===== config.mk =====
export PLATFORM = ihp-sg13g2
export DESIGN_NAME = uart_tx_fifo
export DESIGN_NICKNAME = d
export VERILOG_FILES = /design/src/rtl/uart_tx_fifo_pkg.sv /design/src/rtl/uart_fifo_ram.sv /design/src/rtl/uart_tx_fifo.sv
export SDC_FILE = /design/constraint.sdc
export NUM_CORES = 1
export LEC_CHECK = 0
export BUFFER_PORTS_ARGS = -buffer_cell sg13g2_buf_2
export CAP_MARGIN = 20
export CORE_ASPECT_RATIO = 1.2
export CORE_UTILIZATION = 30
export DETAILED_ROUTE_END_ITERATION = 7
export HOLD_SLACK_MARGIN = 0.08
export PLACE_DENSITY = 0.47
export SYNTH_ARGS = -nofsm -noshare
export SYNTH_HDL_FRONTEND = slang
export SYNTH_HIERARCHICAL = 1
export SYNTH_SLANG_ARGS = --single-unit

===== constraint.sdc =====
create_clock -name CLK -period 2.4 [get_ports CLK]
set_input_delay 0 -clock CLK [delete_from_list [all_inputs] [get_ports CLK]]
set_output_delay 0 -clock CLK [all_outputs]
set_load 0.02 [all_outputs]

===== src/rtl/uart_tx_fifo_pkg.sv =====
// uart_tx_fifo_pkg
//   Shared UART constants for the transmit FIFO and the serial transmitter.
//   A frame is one start bit, UART_WIDTH data bits sent LSB first, and one
//   stop bit, with each bit held for UART_BIT_PERIOD clocks.
package uart_tx_fifo_pkg;

    localparam int unsigned UART_WIDTH      = 8;
    localparam int unsigned UART_BIT_PERIOD = 26;
    localparam int unsigned UART_FRAME_BITS = 10;

    localparam logic START_BIT = 1'b0;
    localparam logic STOP_BIT  = 1'b1;

    // Frame in transmit order: bit 0 goes on the line first.
    function automatic logic [UART_FRAME_BITS-1:0] uart_frame(
        input logic [UART_WIDTH-1:0] data
    );
        return {STOP_BIT, data, START_BIT};
    endfunction

endpackage


===== src/rtl/uart_fifo_ram.sv =====
// uart_fifo_ram
//   WIDTH x 2^DEPTH_LOG2 storage array for the UART transmit FIFO.
//   Synchronous write port and asynchronous read port; no control logic.
// Ports:
//   CLK      system clock, write on rising edge
//   wr_en    write strobe
//   wr_addr  write address
//   wr_data  write data
//   rd_addr  read address
//   rd_data  combinational read data
module uart_fifo_ram #(
    parameter int unsigned WIDTH      = 8,
    parameter int unsigned DEPTH_LOG2 = 4
) (
    input  logic                  CLK,
    input  logic                  wr_en,
    input  logic [DEPTH_LOG2-1:0] wr_addr,
    input  logic [WIDTH-1:0]      wr_data,
    input  logic [DEPTH_LOG2-1:0] rd_addr,
    output logic [WIDTH-1:0]      rd_data
);

    logic [WIDTH-1:0] mem [2**DEPTH_LOG2];

    always_ff @(posedge CLK) begin
        if (wr_en) begin
            mem[wr_addr] <= wr_data;
        end
    end

    assign rd_data = mem[rd_addr];

endmodule


===== src/rtl/uart_tx_fifo.sv =====
// uart_tx_fifo
//   Power-of-two circular byte FIFO feeding the UART transmitter through a
//   first-word-fall-through DATA/DATA_READY/IDLE handshake. DEPTH_LOG2 legal
//   range is 1..10; WIDTH must match the transmitter data width.
// Ports:
//   CLK            system clock
//   RST            synchronous, active-high reset
//   WR_DATA        byte to enqueue
//   WR_EN          enqueue request, one byte per cycle
//   FULL           occupancy equals depth
//   EMPTY          occupancy is zero
//   COUNT          current occupancy
//   OVERFLOW       sticky, set when a write is dropped; cleared by RST
//   TX_DATA        head-of-FIFO byte to the transmitter
//   TX_DATA_READY  head byte valid
//   TX_IDLE        transmitter idle; the byte is taken on TX_DATA_READY & TX_IDLE
module uart_tx_fifo
    import uart_tx_fifo_pkg::*;
#(
    parameter int unsigned DEPTH_LOG2 = 4,
    parameter int unsigned WIDTH      = UART_WIDTH
) (
    input  logic                  CLK,
    input  logic                  RST,
    input  logic [WIDTH-1:0]      WR_DATA,
    input  logic                  WR_EN,
    output logic                  FULL,
    output logic                  EMPTY,
    output logic [DEPTH_LOG2:0]   COUNT,
    output logic                  OVERFLOW,
    output logic [WIDTH-1:0]      TX_DATA,
    output logic                  TX_DATA_READY,
    input  logic                  TX_IDLE
);

    localparam int unsigned         DEPTH      = 2 ** DEPTH_LOG2;
    localparam logic [DEPTH_LOG2:0] COUNT_FULL = (DEPTH_LOG2 + 1)'(DEPTH);

    logic [DEPTH_LOG2-1:0] wr_ptr_q, wr_ptr_d;
    logic [DEPTH_LOG2-1:0] rd_ptr_q, rd_ptr_d;
    logic [DEPTH_LOG2:0]   count_q, count_d;
    logic                  overflow_q, overflow_d;
    logic                  full, empty;
    logic                  wr_fire, rd_fire;

    // Flags decode the registered count only, so a write while full is
    // dropped even if a read frees a slot on the same edge.
    assign full    = (count_q == COUNT_FULL);
    assign empty   = (count_q == '0);
    assign wr_fire = WR_EN & ~full;
    assign rd_fire = ~empty & TX_IDLE;

    always_comb begin
        wr_ptr_d   = wr_ptr_q;
        rd_ptr_d   = rd_ptr_q;
        count_d    = count_q;
        overflow_d = overflow_q | (WR_EN & full);
        if (wr_fire) begin
            wr_ptr_d = wr_ptr_q + 1'b1;
        end
        if (rd_fire) begin
            rd_ptr_d = rd_ptr_q + 1'b1;
        end
        unique case ({wr_fire, rd_fire})
            2'b10:   count_d = count_q + 1'b1;
            2'b01:   count_d = count_q - 1'b1;
            default: count_d = count_q;
        endcase
    end

    always_ff @(posedge CLK) begin
        if (RST) begin
            wr_ptr_q   <= '0;
            rd_ptr_q   <= '0;
            count_q    <= '0;
            overflow_q <= 1'b0;
        end else begin
            wr_ptr_q   <= wr_ptr_d;
            rd_ptr_q   <= rd_ptr_d;
            count_q    <= count_d;
            overflow_q <= overflow_d;
        end
    end

    uart_fifo_ram #(
        .WIDTH      (WIDTH),
        .DEPTH_LOG2 (DEPTH_LOG2)
    ) u_ram (
        .CLK     (CLK),
        .wr_en   (wr_fire),
        .wr_addr (wr_ptr_q),
        .wr_data (WR_DATA),
        .rd_addr (rd_ptr_q),
        .rd_data (TX_DATA)
    );

    assign FULL          = full;
    assign EMPTY         = empty;
    assign COUNT         = count_q;
    assign OVERFLOW      = overflow_q;
    assign TX_DATA_READY = ~empty;

endmodule

== After elaboration in Yosys (flattened, before gate mapping) ==
Memories as Yosys holds them, arrays and structs flattened. A register that Yosys moved wholly into a read port is not among the register bits.
Index checks and enable logic that the tools add are counted.

* Flip-flop bits (word level): 14
* Input port bits: 12
* Memories kept: 1
* Memory bits (writable): 128

{| class="wikitable"
|+ Memories
! memory !! words !! width !! rd ports !! clocked after Yosys merged registers in !! write ports !! RTL line !! text
|-
| u_ram.mem || 16 || 8 || 1 || 1 || 1 || uart_fifo_ram.sv:23 || <nowiki>logic [WIDTH-1:0] mem [2**DEPTH_LOG2];</nowiki>
|}

* Bitwise gates (word level): 6
* Multiplexer cells: 5
* Equal/unequal tests: 3
* Add/subtract/negate cells: 4
* Reduce and logical (&&, ||, !) cells: 2

{| class="wikitable"
|+ Operators by type and width
! operator !! number
|-
| case mux 5 bit (2 select lines) || 1
|-
| adder 4 x 1 -> 4 bit (second input constant) || 2
|-
| 2-to-1 mux 4 bit || 2
|-
| adder 5 x 1 -> 5 bit (second input constant) || 1
|-
| equality test 5 bit (second input constant) || 1
|-
| logical NOT 5 bit || 1
|-
| subtractor 5 x 1 -> 5 bit (second input constant) || 1
|-
| AND 1 bit || 3
|-
| equality test 2 x 1 -> 1 bit (second input constant) || 1
|-
| equality test 2 bit (second input constant) || 1
|-
| 2-to-1 mux 1 bit || 2
|-
| inverter 1 bit || 2
|-
| nonzero test 2 bit || 1
|-
| bitwise OR 1 bit || 1
|}

== Longest topological paths before layout ==
Gate-level depths: netlist of the first run.

* Word-level depth: 5
* Gate-level depth with buffers: 6
* Mapped depth without buffers: 5

== Cells and area by module ==
The synthesis of the first run kept the hierarchy.

{| class="wikitable"
|+ Modules (own cells, without submodules)
! module !! seq. area each (um2) !! area an instance (um2) !! cells each !! instances
|-
| uart_fifo_ram || 6270.6 || 10922.1 || 386 || 1
|-
| uart_tx_fifo || 685.8 || 1456.9 || 91 || 1
|}

== Worst setup path before layout of the first run ==
No wires, ideal clock.

* Path type: reg2reg
* From: reg count_q[0], in the netlist COUNT[0]
* To: mem u_ram.mem[10][0]
* Path buffers: 1
* Setup slack: 1118 ps
* Data arrival time: 1158 ps
* Period minus slack after synthesis: 1282 ps
* Stages on the path, launching flop included: 7
* Data required time: 2277 ps
* Path through: dfrbpq_1 nor4_2 a21oi_1 nand3b_1 nor2_1 buf_8 mux2_2

* Cells in the longest elaborated chain, start to end: 5

{| class="wikitable"
|+ RTL lines
! what !! RTL line !! text
|-
| from (decl) || uart_tx_fifo.sv:41 || <nowiki>logic [DEPTH_LOG2:0] count_q, count_d;</nowiki>
|-
| from (signal assigned) || uart_tx_fifo.sv:80 || <nowiki>count_q <= count_d;</nowiki>
|-
| equality test 5 bit || uart_tx_fifo.sv:48 || <nowiki>assign full = (count_q == COUNT_FULL);</nowiki>
|-
| inverter 1 bit || uart_tx_fifo.sv:50 || <nowiki>assign wr_fire = WR_EN & ~full;</nowiki>
|-
| AND 1 bit || uart_tx_fifo.sv:50 ||
|-
| named net wr_fire || uart_tx_fifo.sv:44 || <nowiki>logic wr_fire, rd_fire;</nowiki>
|-
| 2-to-1 mux 1 bit || uart_fifo_ram.sv:26 || <nowiki>if (wr_en) begin</nowiki>
|-
| 2-to-1 mux 1 bit (not written as such) || uart_fifo_ram.sv:27 || <nowiki>mem[wr_addr] <= wr_data;</nowiki>
|-
| to (decl) || uart_fifo_ram.sv:23 ||
|}

The timed path passes the listed nets, and every way through them passes these cells.

==> results.tsv, run 1 <==
metric	value	unit
path_delay_family	buffers and inverters	
combPwrFrac	7.7	%
powerDensity	464.1	mW/mm^2
hold_start	RST	
fin_nets	717	
synthTopCellsByArea	dfrbpq_1 56%, mux2_1 18%, mux4_1 9.8%, buf_8 2.3%, a22oi_1 1.5%	
hold_viol_final	0	
die_w	220.4	um
die_h	257.5	um
drc_errors	0	
violations	fanout limit	
max_slew.worst_pin.slew	0.5888	ns
startpoint_type	flop	
cp.buffers_inverters	3	
clock-sinks	142	
cts_setup_buffers	0	
root_buffer	buf_8	
cp_max_fo	8	
die-area	0.05677	mm^2
detail_route.wl_per_cell	30.60	um
cp_cell_sequence	buf_2 -> buf_2 -> mux4_1 -> a22oi_1 -> nand2_1 -> buf_2	
outcome	finished with violations	
drive_above_1_share	13.81	%
reg2reg_from	COUNT[1]	
grt_first_pass_wirelength	33640	um
finalCoreUtilization	37.37	%
r2r-end	u_ram/mem[6][0]	
coreArea	0.04052	mm^2
synth_top_cell_by_area	dfrbpq_1	
synth_top_area_share	56.20	%
period_needed	1.827	ns
initial_core_util	30.56	%
maxCapViolCount	0	
min_period_over_period	76.11	%
crit_required	2.40	ns
pwr-share-seq	51.6	%
pwr-share-clk	40.6	%
cp_common_cell	buf_2	
clock_latency	0.37	ns
wl_metal2	11660	um
cts_resized	0	
finalNonFillerCells	717	
setup_violations	0	
fin_tns_setup	0	ns
worstSetupPathType	flop to output port	
route.metal4.wl	73	um
drt_iter0_drc	86	
dr_wl_metal3	10200	um
track_usage	5.397	%
avgSynthCellArea	25.95	um^2
vias	4067	
hpwl	15660	um
grt_pass1_vias	4621	
multiInputGateArea	0.004741	mm^2
htreeDepth	5	
gp_congestion	0.4865	
fmax	0.5474	GHz
critPathCaptureType	output port	
fill_cells	2492	
cts_tree	built	
holdCritPathClass	input pin to flop	
cpMaxStageDelayCell	dfrbpq_1	
drv_slew	0	
cts_buffers	49	
crit_arrival	1.83	ns
port_buffers	28	
critPathMaxStageDelay	0.35	ns
r2r_cells	5	
area_delta_synth_final	22.31	%
holdPathEnd	wr_ptr_q[3]	
tapCellCount	0	
synth_cell_type_count	35	
rsz0062_at_grt	no	
p_int	5834	uW
p_sw	1191	uW
totalWireLength	21940	um
vias_per_cell	5.672	
ys_ff_latch	142	
skew	0.005439	ns
syn_area	0.01238	mm^2
ir_drop	0.005064	V
num_antenna_cells	0	
synthCells	477	
ioPinCount	29	
r2r_setup_slack	0.62	ns
switching_share	16.94	%
ys_seq_area_share	56.20	%
antenna_left	0	
fin_hold_ws	0.1783	ns
antenna_found_initial	0	
power_leakage	1.676	uW
clockBufferDepth	3	
hold_depth	3	
place_inst	642	
clkTransAtPathRegs	0.03	ns
drv_fanout	1	
synth_warnings	4	
drt_first_pass_iters	4	
rows	58	
slew_headroom	76.52	%
grt_start_max_net_pins	17	
register_area	0.006956	mm^2
gr-total-overflow	0	
[cells in the mapped netlist]
cell type	count
nand2b_1	4
dfrbpq_1	142
nand4_1	4
and3_1	2
nand2_1	12
mux4_1	32
nor3_1	5
buf_1	21
buf_2	7
a21oi_1	10
nor2_2	1
or2_1	1
tiehi	2
a21oi_2	1
or3_1	4
nor2_1	17
and2_1	3
nor2b_1	5
mux2_2	8
xor2_1	2
or3_2	1
inv_1	7
or4_2	1
mux2_1	122
xnor2_1	2
a21o_1	1
a22oi_1	17
nor4_1	2
nor3_2	3
buf_4	9
nand3_1	3
nand3b_1	4
buf_8	12
nor4_2	1
o21ai_1	9
[stage by stage]
| stage | cell area (um^2) | total power (uW) | worst slack [ns] |
|---|---|---|---|
| global route | 15140 | 7268 | 0.4004 |
| floorplan | 13400 | 4032 | 1.118 |
| global placement | 13360 | 4187 | 0.6550 |
| CTS | 15140 | 7075 | 0.4948 |
| finish | 15140 | 7026 | 0.5733 |
| detailed placement | 13360 | 4193 | 0.6104 |
[logic make-up (layout without fill, tap and decap cells)]
| family | count (synthesis) | after routing | share of synthesized area [%] |
|---|---|---|---|
| AO/OA/AOI/OAI | 38 | 38 | 3.102 |
| XOR/XNOR | 4 | 4 | 0.4690 |
| buffers and inverters | 56 | 156 | 5.394 |
| flip-flops | 142 | 142 | 56.20 |
| multiplexers | 162 | 162 | 29.02 |
| other | 2 | 142 | 0.1173 |
| AND/OR/NAND/NOR | 73 | 73 | 5.702 |
[final cells by class]
| type | count | share of cell area, % |
|---|---|---|
| inverter | 7 | 0.2516 |
| sequential | 142 | 45.94 |
| clock inverter | 14 | 0.5033 |
| tie | 142 | 6.806 |
| timing repair buffer | 86 | 5.249 |
| multi-input combinational | 277 | 31.31 |
| clock buffer | 49 | 9.934 |
[how the worst max path moves through the flow]
stage	slack (ns)	end	start	cells after the start
2_1_floorplan	1.12	u_ram/mem[10][0]	COUNT[0]	6
3_3_place_gp	0.65	u_ram/mem[7][2]	COUNT[1]	5
3_5_place_dp	0.61	u_ram/mem[6][0]	COUNT[1]	5
4_1_cts	0.49	TX_DATA[4]	rd_ptr_q[0]	6
5_1_grt	0.40	TX_DATA[2]	rd_ptr_q[2]	6
6_report	0.57	TX_DATA[2]	rd_ptr_q[2]	6
[registers in the layout, summed over array words and instances (netlist names)]
name,flops
COUNT,5
wr_ptr_q,4
OVERFLOW,1
rd_ptr_q,4
u_ram/mem,128
[cell usage in the layout (no fill, tap or decap), types with 2 or more instances in the layout]
cell,instances
dlygate4sd3_1,12
buf_8,33
buf_1,40
nor4_1,2
nor3_1,5
o21ai_1,9
mux2_1,122
nand3_1,3
tiehi,142
a21oi_1,10
nand3b_1,4
nand2_1,12
buf_16,16
xor2_1,2
mux2_2,8
nor2_1,17
a22oi_1,17
nand4_1,4
nand2b_1,4
nor3_2,3
xnor2_1,2
and3_1,2
inv_1,21
buf_2,34
dfrbpq_1,142
and2_1,3
nor2b_1,5
or3_1,4
mux4_1,32
[routing by layer]
layer	part of all wire (%)	up-vias	GRT usage, %
Metal1	-	2217	-
Metal2	53	1839	12.83
Metal3	47	11	9.099
Metal4	0.33	0	0
Metal5	0	-	0
[power by group through the flow]
stage / sequential (uW) / combinational (uW) / clock (uW)
2_1_floorplan: 3620 / 412 / 0
3_3_place_gp: 3650 / 534 / 0
3_5_place_dp: 3660 / 537 / 0
4_1_cts: 3630 / 553 / 2890
5_1_grt: 3650 / 602 / 3020
6_report: 3630 / 544 / 2850
[worst reg2reg max path, stage delays in order (launching register included)]
cell,delay (ns)
dfrbpq_1,0.26
nor4_2,0.11
a21oi_1,0.20
nand3b_1,0.29
nor2_1,0.53
mux2_1,0.27
[timing repair]
| action | 4_1_cts | 5_1_grt |
|---|---|---|
| endpoints found under the setup margin | 0 | 0 |
| endpoints found under the hold margin | 110 | 0 |
| hold buffers | 12 | 0 |
Power figures use the tool's default switching activity.
==> run 2: changes to the inputs <==
ABC_AREA = 1   (was not set)
PLACE_DENSITY = 0.46   (was 0.47)
clock period = 1.76 ns   (was 2.4 ns; I/O delays follow)
==> run 2 against run 1 <==
  * The run still ends with fanout limit unresolved
  * Critical path depth increased by 3
  * Via count up 46%
  * Cell count grew 60%
  * Critical endpoint is now TX_DATA[6]
  * Core utilization grew 0.22 points
  * Worst hold slack better by 0.010 ns
  * Global-route usage increased by 0.86 points
  * Highest routed layer unchanged
  * Critical path type unchanged
  * Combinational power rose to 2.6 times the previous value
  * Cell area increased by 7.3%
  * Sequential power up 34%
  * Clock power up 38%
  * Clock skew increased by 0.0049 ns
==> results.tsv, run 2 <==
metric	value	unit	change
period_needed	1.575	ns	
synth_top_cell_by_area	dfrbpq_1		unchanged
drt_iter0_drc	225		was 86
drt_first_pass_iters	4		unchanged
synthCells	874		was 477
p_int	7989	uW	was 5834 uW
rsz0062_at_grt	no		unchanged
pwr-share-clk	38.5	%	was 40.6%
max_slew.worst_pin.slew	0.3312	ns	was 0.5888 ns
fin_nets	1149		was 717
outcome	finished with violations		unchanged
syn_area	0.01313	mm^2	was 0.01238 mm^2
largest_reg_flops	128		unchanged
drc_errors	0		unchanged
largest-register	u_ram/mem		unchanged
antenna_left	0		unchanged
port_buffers	28		unchanged
worstSetupPathType	flop to output port		unchanged
slew_headroom	86.79	%	was 76.52%
startpoint_type	flop		unchanged
ioPinCount	29		unchanged
cp_max_fo	8		unchanged
drive_above_1_share	11.84	%	was 13.81%
grt_start_max_net_pins	17		unchanged
fin_tns_setup	0	ns	unchanged
drv_fanout	1		unchanged
synth_warnings	4		unchanged
rows	60		was 58
initial_core_util	30.38	%	was 30.56%
hold_viol_final	0		unchanged
pre_cts_ws	0.1946	ns	was 0.6104 ns
final_cell_mix	219 x nand2_1, 142 x tiehi, 141 x dfrbpq_1		was 142 x dfrbpq_1, 142 x tiehi, 122 x mux2_1
fmax	0.6350	GHz	
clkTransAtPathRegs	0.02	ns	was 0.03 ns
track_usage	6.254	%	was 5.397%
coreArea	0.04322	mm^2	was 0.04052 mm^2
pwr-share-seq	47.7	%	was 51.6%
antenna_found_initial	0		unchanged
hold_depth	4		was 3
metal2_usage	15.21	%	was 12.83%
startpoint	rd_ptr_q[0]		was rd_ptr_q[2]
clockBufferDepth	3		unchanged
crit_arrival	1.57	ns	was 1.83 ns
gr-total-overflow	0		unchanged
cts_tree	built		unchanged
r2r_cells	9		was 5
clock-sinks	142		unchanged
ys_ff_latch	142		unchanged
maxCapViolCount	0		unchanged
die_w	226.0	um	was 220.4 um
cp.buffers_inverters	4		was 3
tapCellCount	0		unchanged
critPathCaptureType	output port		unchanged
area_delta_synth_final	23.74	%	was 22.31%
fill_cells	2875		was 2492
die_h	264.2	um	was 257.5 um
setup_violations	0		unchanged
p_sw	2189	uW	was 1191 uW
powerDensity	626.6	mW/mm^2	was 464.1 mW/mm^2
synthTopCellsByCount	219 x nand2_1, 142 x dfrbpq_1, 129 x o21ai_1		was 142 x dfrbpq_1, 122 x mux2_1, 32 x mux4_1
hpwl	20320	um	was 15660 um
root_buffer	buf_8		unchanged
path_delay_family	buffers and inverters		unchanged
vias_per_cell	5.167		was 5.672
fin_ws	0.1852	ns	was 0.5733 ns
r2r_setup_slack	0.25	ns	was 0.62 ns
r2r-end	u_ram/mem[0][6]		was u_ram/mem[6][0]
place_area	0.01443	mm^2	was 0.01336 mm^2
grtUsagemetal4	0.1844	%	was 0%
synthTopCellsByArea	dfrbpq_1 53%, nand2_1 12%, o21ai_1 8.9%, nand3_1 6.0%, nand2b_1 3.5%		was dfrbpq_1 56%, mux2_1 18%, mux4_1 9.8%, buf_8 2.3%, a22oi_1 1.5%
final_common_cell	nand2_1		
grt_pass1_vias	6174		was 4621
synth_most_common_cell	nand2_1		was dfrbpq_1
htreeDepth	5		unchanged
design_area	0.01625	mm^2	was 0.01514 mm^2
ys.flop_type	dfrbpq_1		unchanged
grt_first_pass_wirelength	41800	um	was 33640 um
gp_congestion	0.4514		was 0.4865
combPwrFrac	13.8	%	was 7.7%
finalPower	10180	uW	was 7026 uW
num_antenna_cells	0		unchanged
ir_drop	0.01564	V	was 0.005064 V
crit_required	1.76	ns	was 2.40 ns
grtUsagemetal3	10.16	%	was 9.099%
cp_cell_sequence	buf_2 -> buf_2 -> buf_4 -> nand2_1 -> nand3_1 -> nand3_1 -> nand3_1 -> nand2_1 -> buf_2		was buf_2 -> buf_2 -> mux4_1 -> a22oi_1 -> nand2_1 -> buf_2
holdPathEnd	u_ram/mem[5][2]		was wr_ptr_q[3]
holdCritPathClass	input pin to flop		unchanged
skew	0.01035	ns	was 0.005439 ns
die-area	0.05969	mm^2	was 0.05677 mm^2
cpMaxStageDelayCell	dfrbpq_2		was dfrbpq_1
totalWireLength	27050	um	was 21940 um
ys_seq_area_share	52.99	%	was 56.20%
violations	fanout limit		unchanged
reg2reg_from	COUNT[1]		unchanged
power_leakage	1.745	uW	was 1.676 uW
detail_route.wl_per_cell	23.54	um	was 30.60 um
cts_buffers	49		unchanged
drv_slew	0		unchanged
synth_cell_type_count	27		was 35
clock_latency	0.38	ns	was 0.37 ns
min_period_over_period	89.47	%	
vias	5937		was 4067
avgSynthCellArea	15.02	um^2	was 25.95 um^2
hold_start	WR_DATA[2]		was RST
synth_top_area_share	52.99	%	was 56.20%
critPathMaxStageDelay	0.25	ns	was 0.35 ns
grt_most_used_layer	Metal2		unchanged
switching_share	21.51	%	was 16.94%
## run 2: worst reg2reg max path, stage delays in order (launching register included)
cell and delay [ns]:
dfrbpq_1 0.23, nor2_2 0.06, nand3_1 0.06, nand2_2 0.08, inv_1 0.16, inv_4 0.06
nor3_2 0.24, nand2_2 0.18, buf_1 0.18, o21ai_1 0.12
## run 2: how the worst max path moves through the flow
stage                           end  slack [ns]  depth (start not counted)
floorplan           u_ram/mem[9][5]        0.47                         10
global placement    u_ram/mem[1][5]        0.21                          8
detailed placement  u_ram/mem[1][5]        0.19                          8
CTS                      TX_DATA[3]        0.03                          9
global route             TX_DATA[0]       0.005                          9
finish                   TX_DATA[6]        0.19                          9
## run 2: cell type report
class                           count  area [um^2]  area share [%]
Clock buffer                       49         1504           9.258
Clock inverter                     14        76.20          0.4691
Inverter                           78        439.1           2.703
Multi-Input combinational cell    600         5108           31.44
Sequential cell                   142         6958           42.83
Tie cell                          142         1031           6.344
Timing Repair Buffer              124         1130           6.958
## run 2: metrics by stage
stage | hold slack (ns) | std cells | util, %
floorplan | 0.09267 | 1014 | -
global placement | 0.1842 | 1073 | 33.38
detailed placement | 0.1855 | 1073 | 33.38
CTS | 0.1644 | 1148 | 37.50
global route | 0.1796 | 1149 | 37.59
finish | 0.1884 | 1149 | 37.59
## run 2: logic make-up after synthesis
kind of cell / after synthesis / share of synthesized area, %
simple gates: 438 / 27.42
compound gates: 158 / 11.04
flops: 142 / 52.99
buf+inv: 130 / 8.002
xor+xnor: 4 / 0.4422
other cells: 2 / 0.1106
## run 2: metal layers
metal,vias up,part of all wire (%),wire [um]
Metal1,3311,-,-
Metal2,2588,55,14800
Metal3,38,44,11930
Metal4,0,1.2,326
Metal5,-,0,0
## run 2: timing repair
| action | 4_1_cts | 5_1_grt |
|---|---|---|
| pin swaps | 0 | 1 |
| endpoints found under the setup margin | 4 | 11 |
| setup buffers | 0 | 1 |
| gates cloned | 0 | 0 |
| gates resized for setup | 1 | 10 |
| endpoints found under the hold margin | 69 | 0 |
| hold buffers | 12 | 0 |
## run 2: power groups by stage
stage	sequential, uW	clock, uW	combinational [uW]
after detailed placement	4890	0	1400
after global placement	4890	0	1400
after floorplan	4880	0	935
final	4850	3920	1400
after global routing	4880	4160	1590
after CTS	4860	3990	1420
==> run 3: changes to the inputs <==
CORE_ASPECT_RATIO = 1.4   (was 1.2)
CORE_UTILIZATION = 50   (was 30)
PLACE_DENSITY = 0.7   (was 0.46)
==> run 3 against run 2 <==
  * The run still ends with fanout limit unresolved
  * Cell count decreased by 0.44%
  * Sequential share of layout area grew 0.21 points
  * Wire length is 7.3% lower
  * Die area shrank 35%
  * Combinational power about the same
  * Count of clock-buffer cells in the layout did not move
  * Global-route usage up 2.7 points
==> results.tsv, run 3 (same netlist as run 2, synthesis figures left out) <==
metric	value	unit	change
num_antenna_cells	0		unchanged
power_leakage	0.6837	uW	was 1.745 uW
skew	0.007464	ns	was 0.01035 ns
pwr-share-clk	38.3	%	was 38.5%
clockBufferDepth	3		unchanged
detail_route.wl_per_cell	21.93	um	was 23.54 um
port_buffers	28		unchanged
min_period_over_period	91.71	%	was 89.47%
root_buffer	buf_8		unchanged
grtUsagemetal4	0.1696	%	was 0.1844%
cts_buffers	49		unchanged
grt_pass1_vias	6078		was 6174
period_needed	1.614	ns	was 1.575 ns
track_usage	8.959	%	was 6.254%
cpMaxStageDelayCell	dfrbpq_1		was dfrbpq_2
combPwrFrac	13.6	%	was 13.8%
hpwl	18530	um	was 20320 um
max_slew.worst_pin.slew	0.3231	ns	was 0.3312 ns
ioPinCount	29		unchanged
maxCapViolCount	0		unchanged
powerDensity	624.6	mW/mm^2	was 626.6 mW/mm^2
gp_congestion	0.4722		was 0.4514
grtUsagemetal3	12.78	%	was 10.16%
startpoint	rd_ptr_q[2]		was rd_ptr_q[0]
place_inst	1069		was 1073
startpoint_type	flop		unchanged
final_common_cell	nand2_1		unchanged
largest_reg_flops	128		unchanged
cp.buffers_inverters	4		unchanged
clock_latency	0.37	ns	was 0.38 ns
cp_cell_sequence	inv_2 -> buf_2 -> buf_1 -> nand2_1 -> nand3_1 -> nand3_1 -> nand2_1 -> nand2_1 -> nand2_1 -> buf_2		was buf_2 -> buf_2 -> buf_4 -> nand2_1 -> nand3_1 -> nand3_1 -> nand3_1 -> nand2_1 -> buf_2
crit_required	1.76	ns	about the same
reg2reg_from	COUNT[2]		was COUNT[1]
ir_drop	0.01125	V	was 0.01564 V
cp_max_fo	8		unchanged
vias_per_cell	5.406		was 5.167
switching_share	21.08	%	was 21.51%
p_sw	2129	uW	was 2189 uW
p_int	7967	uW	was 7989 uW
hold_start	WR_DATA[2]		unchanged
gr-total-overflow	0		unchanged
clock-sinks	142		unchanged
critPathMaxStageDelay	0.25	ns	about the same
cp_common_cell	nand2_1		
drc_errors	0		unchanged
critPathCaptureType	output port		unchanged
rsz0062_at_grt	no		unchanged
grt_start_max_net_pins	17		unchanged
totalWireLength	25090	um	was 27050 um
violations	fanout limit		unchanged
initial_core_util	50.96	%	was 30.38%
slew_headroom	87.11	%	was 86.79%
drv_slew	0		unchanged
fin_tns_setup	0	ns	unchanged
grt_first_pass_wirelength	39690	um	was 41800 um
die_w	172.0	um	was 226.0 um
drv_fanout	1		unchanged
grt_most_used_layer	Metal2		unchanged
fin_hold_ws	0.1871	ns	was 0.1884 ns
hold_viol_final	0		unchanged
fmax	0.6196	GHz	was 0.6350 GHz
holdCritPathClass	input pin to flop		unchanged
antenna_left	0		unchanged
rows	50		was 60
fin_nets	1144		was 1149
drive_above_1_share	11.10	%	was 11.84%
largest-register	u_ram/mem		unchanged
clkTransAtPathRegs	0.02	ns	about the same
die_h	226.7	um	was 264.2 um
die-area	0.03899	mm^2	was 0.05969 mm^2
path_delay_family	buffers and inverters		unchanged
htreeDepth	5		unchanged
tapCellCount	0		unchanged
metal2_usage	23.93	%	was 15.21%
drt_first_pass_iters	4		unchanged
antenna_found_initial	0		unchanged
cts_tree	built		unchanged
pwr-share-seq	48.1	%	was 47.7%
coreArea	0.02576	mm^2	was 0.04322 mm^2
worstSetupPathType	flop to output port		unchanged
area_delta_synth_final	23.12	%	was 23.74%
finalNonFillerCells	1144		was 1149
setup_violations	0		unchanged
vias	6185		was 5937
crit_arrival	1.61	ns	was 1.57 ns
final_cell_mix	219 x nand2_1, 142 x dfrbpq_1, 142 x tiehi		was 219 x nand2_1, 142 x tiehi, 141 x dfrbpq_1
drt_iter0_drc	394		was 225
outcome	finished with violations		unchanged
finalPower	10100	uW	was 10180 uW
==> run 3: metal layers <==
metal   vias up  routed length, um
Metal5        -                 36
Metal4        5               1262
Metal3      164               9771
Metal2     2711              14020
Metal1     3305                  -
==> run 3: worst paths after layout <==
check | endpoint | slack (ns) | depth (start not counted)
hold / removal | u_ram/mem[5][2] | 0.19 | 4
setup reg to reg | u_ram/mem[1][4] | 0.18 | 9
setup / recovery | TX_DATA[7] | 0.15 | 10
hold reg to reg | u_ram/mem[8][1] | 0.28 | 2
==> run 3: area by class of cell <==
| class | instances | area [um^2] |
|---|---|---|
| clock inverters | 14 | 76.20 |
| fillers | 1380 | 9600 |
| clock buffers | 49 | 1504 |
| tie cells | 142 | 1031 |
| inverters | 78 | 439.1 |
| flip-flops and latches | 142 | 6956 |
| multi-input cells | 600 | 5111 |
| repair buffers | 119 | 1047 |
==> run 3: power by group through the flow <==
stage | logic [uW] | clock network [uW] | registers, uW
after floorplan | 935 | 0 | 4880
after global placement | 1330 | 0 | 4880
after detailed placement | 1350 | 0 | 4890
after CTS | 1370 | 3910 | 4860
after global routing | 1540 | 4060 | 4880
final | 1370 | 3870 | 4850
==> run 3: timing repair <==
item	CTS	global route
setup buffers	0	0
setup endpoints to repair	0	10
hold buffers	12	0
endpoints found under the hold margin	74	0
resized for setup	0	7
==> run 3: stage by stage <==
stage | setup WS [ns] | util [%] | area, um^2
3_3_place_gp | 0.1960 | 55.77 | 14370
3_5_place_dp | 0.1522 | 55.77 | 14370
4_1_cts | 0.04712 | 62.67 | 16150
2_1_floorplan | 0.4699 | - | 14150
6_report | 0.1459 | 62.74 | 16160
5_1_grt | 0.001094 | 62.74 | 16160
==> run 3: worst min-delay path: stages <==
cell and delay [ns]:
dlygate4sd3_1 0.36, buf_2 0.08, nand2_1 0.04, o21ai_1 0.04
